===== src/rtl/bitstream_serializer.sv =====
// Parallel-to-serial converter with a one-word holding register and a
// programmable bit period. Each bit is presented for div+1 clk cycles, with a
// one-cycle strobe at the start of every bit period.
module bitstream_serializer #(
   parameter int DATA_W    = 8,
   parameter int MSB_FIRST = 1,
   parameter int DIV_W     = 8
) (
   input  logic              clk,
   input  logic              rst,
   input  logic [DIV_W-1:0]  div,
   input  logic [DATA_W-1:0] in_data,
   input  logic              in_valid,
   output logic              in_ready,
   output logic              bit_out,
   output logic              bit_stb,
   output logic              last,
   output logic              busy
);

   localparam int IDX_W = (DATA_W > 1) ? $clog2(DATA_W) : 1;
   localparam logic [IDX_W-1:0] IDX_LAST = IDX_W'(DATA_W - 1);

   typedef enum logic {
      IDLE,
      SHIFT
   } state_t;

   state_t            state_q, state_d;
   logic              hold_valid_q, hold_valid_d;
   logic [DATA_W-1:0] hold_data_q, hold_data_d;
   logic [DATA_W-1:0] shift_q, shift_d;
   logic [IDX_W-1:0]  idx_q, idx_d;
   logic [DIV_W-1:0]  cnt_q, cnt_d;
   logic              bit_out_q, bit_out_d;
   logic              bit_stb_q, bit_stb_d;
   logic              last_q, last_d;
   logic              load;

   // Bit that goes on the line first for a given shifter content.
   function automatic logic head_bit(input logic [DATA_W-1:0] w);
      return (MSB_FIRST != 0) ? w[DATA_W-1] : w[0];
   endfunction

   // Shifter content after the current head bit has been sent.
   function automatic logic [DATA_W-1:0] advance(input logic [DATA_W-1:0] w);
      return (MSB_FIRST != 0) ? {w[DATA_W-2:0], 1'b0} : {1'b0, w[DATA_W-1:1]};
   endfunction

   // Next-state logic: bit period timing, word hand-off and holding register.
   always_comb begin
      state_d      = state_q;
      hold_valid_d = hold_valid_q;
      hold_data_d  = hold_data_q;
      shift_d      = shift_q;
      idx_d        = idx_q;
      cnt_d        = cnt_q;
      bit_out_d    = bit_out_q;
      bit_stb_d    = 1'b0;
      last_d       = 1'b0;
      load         = 1'b0;

      case (state_q)
         IDLE: begin
            bit_out_d = 1'b0;
            if (hold_valid_q) begin
               load = 1'b1;
            end
         end
         SHIFT: begin
            if (cnt_q != '0) begin
               cnt_d = cnt_q - 1'b1;
            end else if (idx_q != IDX_LAST) begin
               shift_d   = advance(shift_q);
               idx_d     = idx_q + 1'b1;
               cnt_d     = div;
               bit_out_d = head_bit(advance(shift_q));
               bit_stb_d = 1'b1;
               last_d    = ((idx_q + 1'b1) == IDX_LAST);
            end else if (hold_valid_q) begin
               load = 1'b1;
            end else begin
               state_d   = IDLE;
               shift_d   = '0;
               idx_d     = '0;
               cnt_d     = '0;
               bit_out_d = 1'b0;
            end
         end
      endcase

      // Transfer and accept can never coincide: accept needs an empty holding
      // register, transfer needs a full one, so no word is lost or repeated.
      if (load) begin
         state_d      = SHIFT;
         shift_d      = hold_data_q;
         idx_d        = '0;
         cnt_d        = div;
         bit_out_d    = head_bit(hold_data_q);
         bit_stb_d    = 1'b1;
         last_d       = 1'b0;
         hold_valid_d = 1'b0;
      end

      if (in_valid && !hold_valid_q) begin
         hold_valid_d = 1'b1;
         hold_data_d  = in_data;
      end
   end

   // State and registered outputs, cleared asynchronously by rst.
   always_ff @(posedge clk or posedge rst) begin
      if (rst) begin
         state_q      <= IDLE;
         hold_valid_q <= 1'b0;
         hold_data_q  <= '0;
         shift_q      <= '0;
         idx_q        <= '0;
         cnt_q        <= '0;
         bit_out_q    <= 1'b0;
         bit_stb_q    <= 1'b0;
         last_q       <= 1'b0;
      end else begin
         state_q      <= state_d;
         hold_valid_q <= hold_valid_d;
         hold_data_q  <= hold_data_d;
         shift_q      <= shift_d;
         idx_q        <= idx_d;
         cnt_q        <= cnt_d;
         bit_out_q    <= bit_out_d;
         bit_stb_q    <= bit_stb_d;
         last_q       <= last_d;
      end
   end

   assign in_ready = !hold_valid_q;
   assign busy     = (state_q == SHIFT) || hold_valid_q;
   assign bit_out  = bit_out_q;
   assign bit_stb  = bit_stb_q;
   assign last     = last_q;

endmodule


===== config.mk =====
export PLATFORM = ihp-sg13g2
export DESIGN_NAME = bitstream_serializer
export DESIGN_NICKNAME = d
export VERILOG_FILES = /design/src/rtl/bitstream_serializer.sv
export SDC_FILE = /design/constraint.sdc
export NUM_CORES = 1
export LEC_CHECK = 0
export BUFFER_PORTS_ARGS = -buffer_cell sg13g2_buf_2
export CAP_MARGIN = 10
export CORE_MARGIN = 24
export CORE_UTILIZATION = 30
export DETAILED_ROUTE_END_ITERATION = 10
export SLEW_MARGIN = 20
export SYNTH_ARGS = -nofsm -noshare
export SYNTH_HDL_FRONTEND = slang
export SYNTH_SLANG_ARGS = --single-unit
export TNS_END_PERCENT = 100

===== constraint.sdc =====
create_clock -name clk -period 1.5 [get_ports clk]
set_input_delay 0.225 -clock clk [delete_from_list [all_inputs] [get_ports clk]]
set_output_delay 0.225 -clock clk [all_outputs]
set_load 0.01 [all_outputs]

==> results.txt, run 1 <==
Total I/O pin count -> 24
First-pass GRT wire length -> 8337 um
Area Overhead vs Synth -> 11.72%
Seq/Total Area, Yosys -> 51.36%
Critical path class -> reg -> out
Slowest-stage cell, CP -> dfrbpq_1
Die area -> 21690 sq um
WHS Path Cells -> 3
Tap cells -> 0
Status -> completed
Critical path capture point type -> output pin
CTS buffer count -> 9
Most used DFF post-synth -> dfrbpq_1
Yosys top cell by area -> dfrbpq_1
Reg2reg path depth -> 6
Syn Area/Cell -> 16.80 sq um
Synth warn -> 1
Pwr Total -> 2.548 mW
Total of max-cap violations -> 0
P per Cell Area -> 771.3 nW/um^2
1st-pass router iterations -> 4
Vias -> 1266
Largest net degree at the start of global routing -> 9
Reg area -> 1519 sq um
IO buf count -> 23
Initial DRC Count -> 100
Worst slew pin tran -> 247.3 ps
Resized cells post-CTS -> 0
Final worst setup slack -> 286.1 ps
Highest signal layer in the routed design -> Metal4
Crit path required time -> 1270 ps
WL Metal4 -> 11 um
Maximum vdd drop -> 0.006902 V
DRC viols -> 0
Nets@finish -> 235
Vias per inst -> 5.888
Max-slew violations -> 0
CTS root buffer -> buf_4
WP depth -> 4
Crit share post-route -> 80.93%
Crit path largest cell delay -> 230 ps
Core Util, Final -> 35.36%
Element type at the critical path start -> flip-flop
Synth area leaders -> dfrbpq_1, o21ai_1, mux2_1
Share of cells above drive strength 1 -> 20.00%
Leak Pwr -> 390.0 nW
Post-synth top area share -> 51.36%
Final number of setup-violating endpoints -> 0
Max-fanout violation count -> 0
Hold_buf cts -> 0
WP buf/inv -> 3
Setup TNS -> 0 ps
Die Y -> 147.3 um
# fillers -> 617
Minimum clock period -> 1214 ps
Area of the multi-input gates -> 1221 sq um
Slew HR -> 90.14%
Gpl congestion -> 0.4788
CTS H-Tree Depth -> 3
Worst endpoint data arrival time -> 990 ps
Cell Rows -> 25
Postcts setup bufs -> 0
Hold WC Path Type -> in -> reg
CTS sink count -> 31
Metal2 wire length -> 2575 um
Cells after Synth -> 176
Pre-CTS setup slack -> 363.9 ps
Die width -> 147.3 um
Remaining antenna violation count -> 0
GRT Total Usage -> 3.488%
Worst path top cell family by delay -> buffers and inverters
Syn Std Cell Area -> 2957 sq um
Post-Syn Nets -> 195
RSZ-0062 raised after global routing -> false
Core area -> 9344 sq um
Vias in the first global route -> 1385
Metal3 wire len -> 2490 um
Post-Route WL -> 5076 um
Endpoints failing hold -> 0
Worst path cell trace -> buf_1, nor2_1, inv_1, buf_2
Hold slack -> 164.8 ps
Dpl hpwl -> 3980 um
Antenna Cells -> 0
Crit Path Max Fanout -> 7
Initial antenna violation count -> 0
Clock skew -> 3.618 ps
Latest clock arrival within the worst-skew pair -> 220 ps
Top-count cell post-synth -> dfrbpq_1
Fmax -> 823.8 MHz
Avg WL per Cell -> 23.61 um
Cell variety after synth -> 31
Max Buffers Root-to-Sink -> 2
List of most frequent post-synthesis cells -> dfrbpq_1, o21ai_1, inv_1
Starting Density -> 31.65%
CTS tree -> done
Seq cells post-synth -> 31
GRT overflow -> 0
Clk slew on worst S/H paths -> 40 ps
-- per-layer routing --
| metal | track usage (%) | vias up |
|---|---|---|
| Metal4 | 0 | 0 |
| Metal5 | 0 | - |
| Metal2 | 7.808 | 543 |
| Metal3 | 6.282 | 8 |
| Metal1 | - | 715 |
-- per-stage QoR --
step,std cells,area (sq um)
3_3_place_gp,205,3168
2_1_floorplan,176,2957
3_5_place_dp,205,3168
6_report,215,3304
4_1_cts,215,3304
5_1_grt,215,3304
-- sequential cells by signal, indices dropped and copies added, names as in the netlist --
register and count:
shift_q 7, bit_out 1, idx_q 3, cnt_q 8
hold_valid_q 1, last 1, bit_stb 1, hold_data_q 8
state_q 1
-- area by class of cell --
type | count | share of cell area [%]
clock buffer | 9 | 3.954
clock inverter | 1 | 0.1647
inverter | 18 | 3.185
multi-input combinational | 118 | 36.96
sequential | 31 | 45.96
timing repair buffer | 38 | 9.775
-- worst paths after layout --
path	from	to	slack (ps)
max	state_q	busy	290
min	in_data[0]	hold_data_q[0]	160
max reg2reg	cnt_q[0]	idx_q[1]	350
min reg2reg	hold_data_q[0]	shift_q[0]	290
max in group asynchronous	rst	cnt_q[5]	830
min in group asynchronous	rst	hold_data_q[7]	290
-- cell families after synthesis --
family,after synthesis,share of synthesized area [%]
xor+xnor,1,0.4909
flops,31,51.36
mux,9,5.522
compound gates,49,16.19
simple gates,59,19.08
buf+inv,27,7.363
-- layout by cell type, fill, tap and decap left out, types with 2 or more instances in the layout --
cell      netlist  final
dfrbpq_1       31     31
o21ai_1        30     30
buf_2           1     26
inv_1          16     17
buf_1           3     12
nand2_1        10     10
mux2_1          9      9
a22oi_1         9      9
buf_4           4      9
nor2_1          8      8
nand3_1         7      7
and2_1          6      6
nand4_1         5      5
a21oi_1         5      5
a21o_1          5      5
nor3_1          4      4
nor2b_1         3      3
nand2b_1        3      3
nor4_1          3      3
nor3_2          2      2
or3_1           2      2
-- where the power goes --
| part | switching [mW] | internal [mW] | total (mW) |
|---|---|---|---|
| clock | 0.190 | 0.221 | 0.411 |
| combinational | 0.236 | 0.249 | 0.485 |
| sequential | 0.134 | 1.52 | 1.65 |
-- worst register-to-register path: cells and delay by family (launching register included) --
family          cells  stage delay [ps]
compound gates      1               30
buf+inv             2              320
flops               1              210
simple gates        3              470
Power figures use the tool's default switching activity.
==> run 2: changes to the inputs <==
clock period = 1.1 ns   (was 1.5 ns; I/O delays follow)
==> run 2 against run 1 <==
  * Worst hold slack got worse by 57 ps
  * Clock skew increased by 1.1 ps
  * Clock power increased by 36%
  * Utilization increased by 1.8 points
  * Setup slack got worse by 240 ps
  * Die area unchanged
  * Wire length increased by 2.8%
  * Sequential power increased by 36%
  * First-iteration DRC count increased by 13%
  * Sequential share of layout area decreased by 2.0 points
==> results.txt, run 2 (synthesized netlist as in run 1, its figures left out) <==
Crit Path Max Fanout -> 8
Final number of setup-violating endpoints -> 0
Worst path cell trace -> or3_2, nor4_2, buf_4, o21ai_1, a22oi_1
GRT Total Usage -> 3.492%
Post-Route WL -> 5220 um
Crit path largest cell delay -> 220 ps
Tap cells -> 0
Vias per inst -> 5.874
Die width -> 147.3 um
Leak Pwr -> 382.1 nW
Status -> completed
Worst slew pin tran -> 212.3 ps
Sw frac -> 21.84%
Max Buffers Root-to-Sink -> 2
Initial DRC Count -> 113
Gpl congestion -> 0.4761
First-pass GRT wire length -> 8352 um
Most frequent cells in the layout -> o21ai_1, buf_2, dfrbpq_1, buf_1, inv_1
CTS buffer count -> 9
Hold WC Path Type -> in -> reg
Clk network pwr share -> 15.9%
Total I/O pin count -> 24
Worst endpoint data arrival time -> 1150 ps
Final worst setup slack -> 48.66 ps
Crit path required time -> 1190 ps
Die Y -> 147.3 um
CTS H-Tree Depth -> 3
Antenna Cells -> 0
Largest net degree at the start of global routing -> 9
Nets@finish -> 250
IO buf count -> 23
R2R setup slack -> 50 ps
Most common cell after layout, fill and taps aside -> o21ai_1
Endpoints failing hold -> 0
1st-pass router iterations -> 4
Cell Rows -> 25
Minimum clock period -> 1051 ps
Slowest-stage cell, CP -> or3_2
Max-slew violations -> 0
CTS tree -> done
Placed Cells -> 216
Vias in the first global route -> 1395
Clock skew -> 4.759 ps
Critical path capture point type -> flip-flop
Element type at the critical path start -> flip-flop
WP buf/inv -> 1
Largest regs -> cnt_q (8), hold_data_q (8), shift_q (7)
Core area -> 9344 sq um
Remaining antenna violation count -> 0
# fillers -> 604
Gate power share -> 20.2%
Pwr Total -> 3.526 mW
Share of cells above drive strength 1 -> 23.91%
Slew HR -> 91.53%
NetSw -> 0.7701 mW
CTS sink count -> 31
Core Util, Final -> 37.15%
Latest clock arrival within the worst-skew pair -> 220 ps
P per Cell Area -> 1016 nW/um^2
DRC viols -> 0
Starting Density -> 31.65%
Cell-internal power -> 2.755 mW
Clk slew on worst S/H paths -> 40 ps
Crit share post-route -> 95.58%
Worst path top cell family by delay -> simple AND/OR/NAND/NOR gates
Area Overhead vs Synth -> 17.36%
Layout Cells excl Fill -> 230
GRT overflow -> 0
Critical path class -> reg -> reg
Fmax -> 951.2 MHz
Initial antenna violation count -> 0
Total of max-cap violations -> 0
CTS root buffer -> buf_4
Die area -> 21690 sq um
Pre-CTS setup slack -> 11.50 ps
Maximum vdd drop -> 0.005849 V
Hold_buf cts -> 0
Dpl hpwl -> 4030 um
Vias -> 1351
Avg WL per Cell -> 22.70 um
Seq pwr share -> 64.0%
Max-fanout violation count -> 0
-- run 2: changes by cell type in the layout (fill, tap and decap cells not counted), moves of 2 or more --
cell	change
dfrbpq_1	-4
buf_2	+2
buf_1	+8
buf_4	+4
dfrbpq_2	+4
-- run 2: area by class of cell --
type                       count  area (sq um)  share of cell area, %
inverter                      18         105.2                  3.032
timing repair buffer          53         480.8                  13.85
sequential                    31          1526                  43.96
clock buffer                   9         130.6                  3.764
clock inverter                 1         5.443                 0.1568
multi-input combinational    118          1223                  35.23
-- run 2: tightest hold or removal path: stages --
cell,delay [ps]
buf_2,60
nand2_1,30
o21ai_1,40
-- run 2: metrics by stage --
step / instance area (sq um) / hold slack (ps) / setup TNS [ps]
global route: 3471 / 95.88 / -23.91
CTS: 3422 / 94.80 / 0
floorplan: 2957 / 260.6 / 0
global placement: 3286 / 281.0 / 0
finish: 3471 / 107.7 / 0
detailed placement: 3286 / 282.8 / 0
-- run 2: timing repair --
| action | 4_1_cts | 5_1_grt |
|---|---|---|
| gates resized for setup | 0 | 7 |
| setup buffers | 0 | 4 |
| setup endpoints to repair | 0 | 9 |
-- run 2: path summary, 6_finish.rpt --
check	from	end	depth (start not counted)
worst max-delay path	cnt_q[3]	shift_q[1]	5
worst min-delay path	in_data[0]	hold_data_q[0]	3
worst max register to register	cnt_q[3]	shift_q[1]	5
worst min register to register	hold_data_q[0]	shift_q[0]	2
max in group asynchronous	rst	cnt_q[5]	4
min in group asynchronous	rst	hold_data_q[5]	2
-- run 2: per-layer routing --
metal   track usage, %  routed length (um)  up-vias
Metal2           8.062                2616      581
Metal4               0                  66        0
Metal5               0                   0        -
Metal3           6.104                2537       19
Metal1               -                   -      751
-- run 2: power groups by stage --
stage	logic [mW]	registers, mW	clock network [mW]
after global placement	0.688	2.26	0
after detailed placement	0.695	2.26	0
final	0.712	2.25	0.559
after global routing	0.795	2.30	0.622
after CTS	0.697	2.25	0.575
after floorplan	0.555	2.22	0
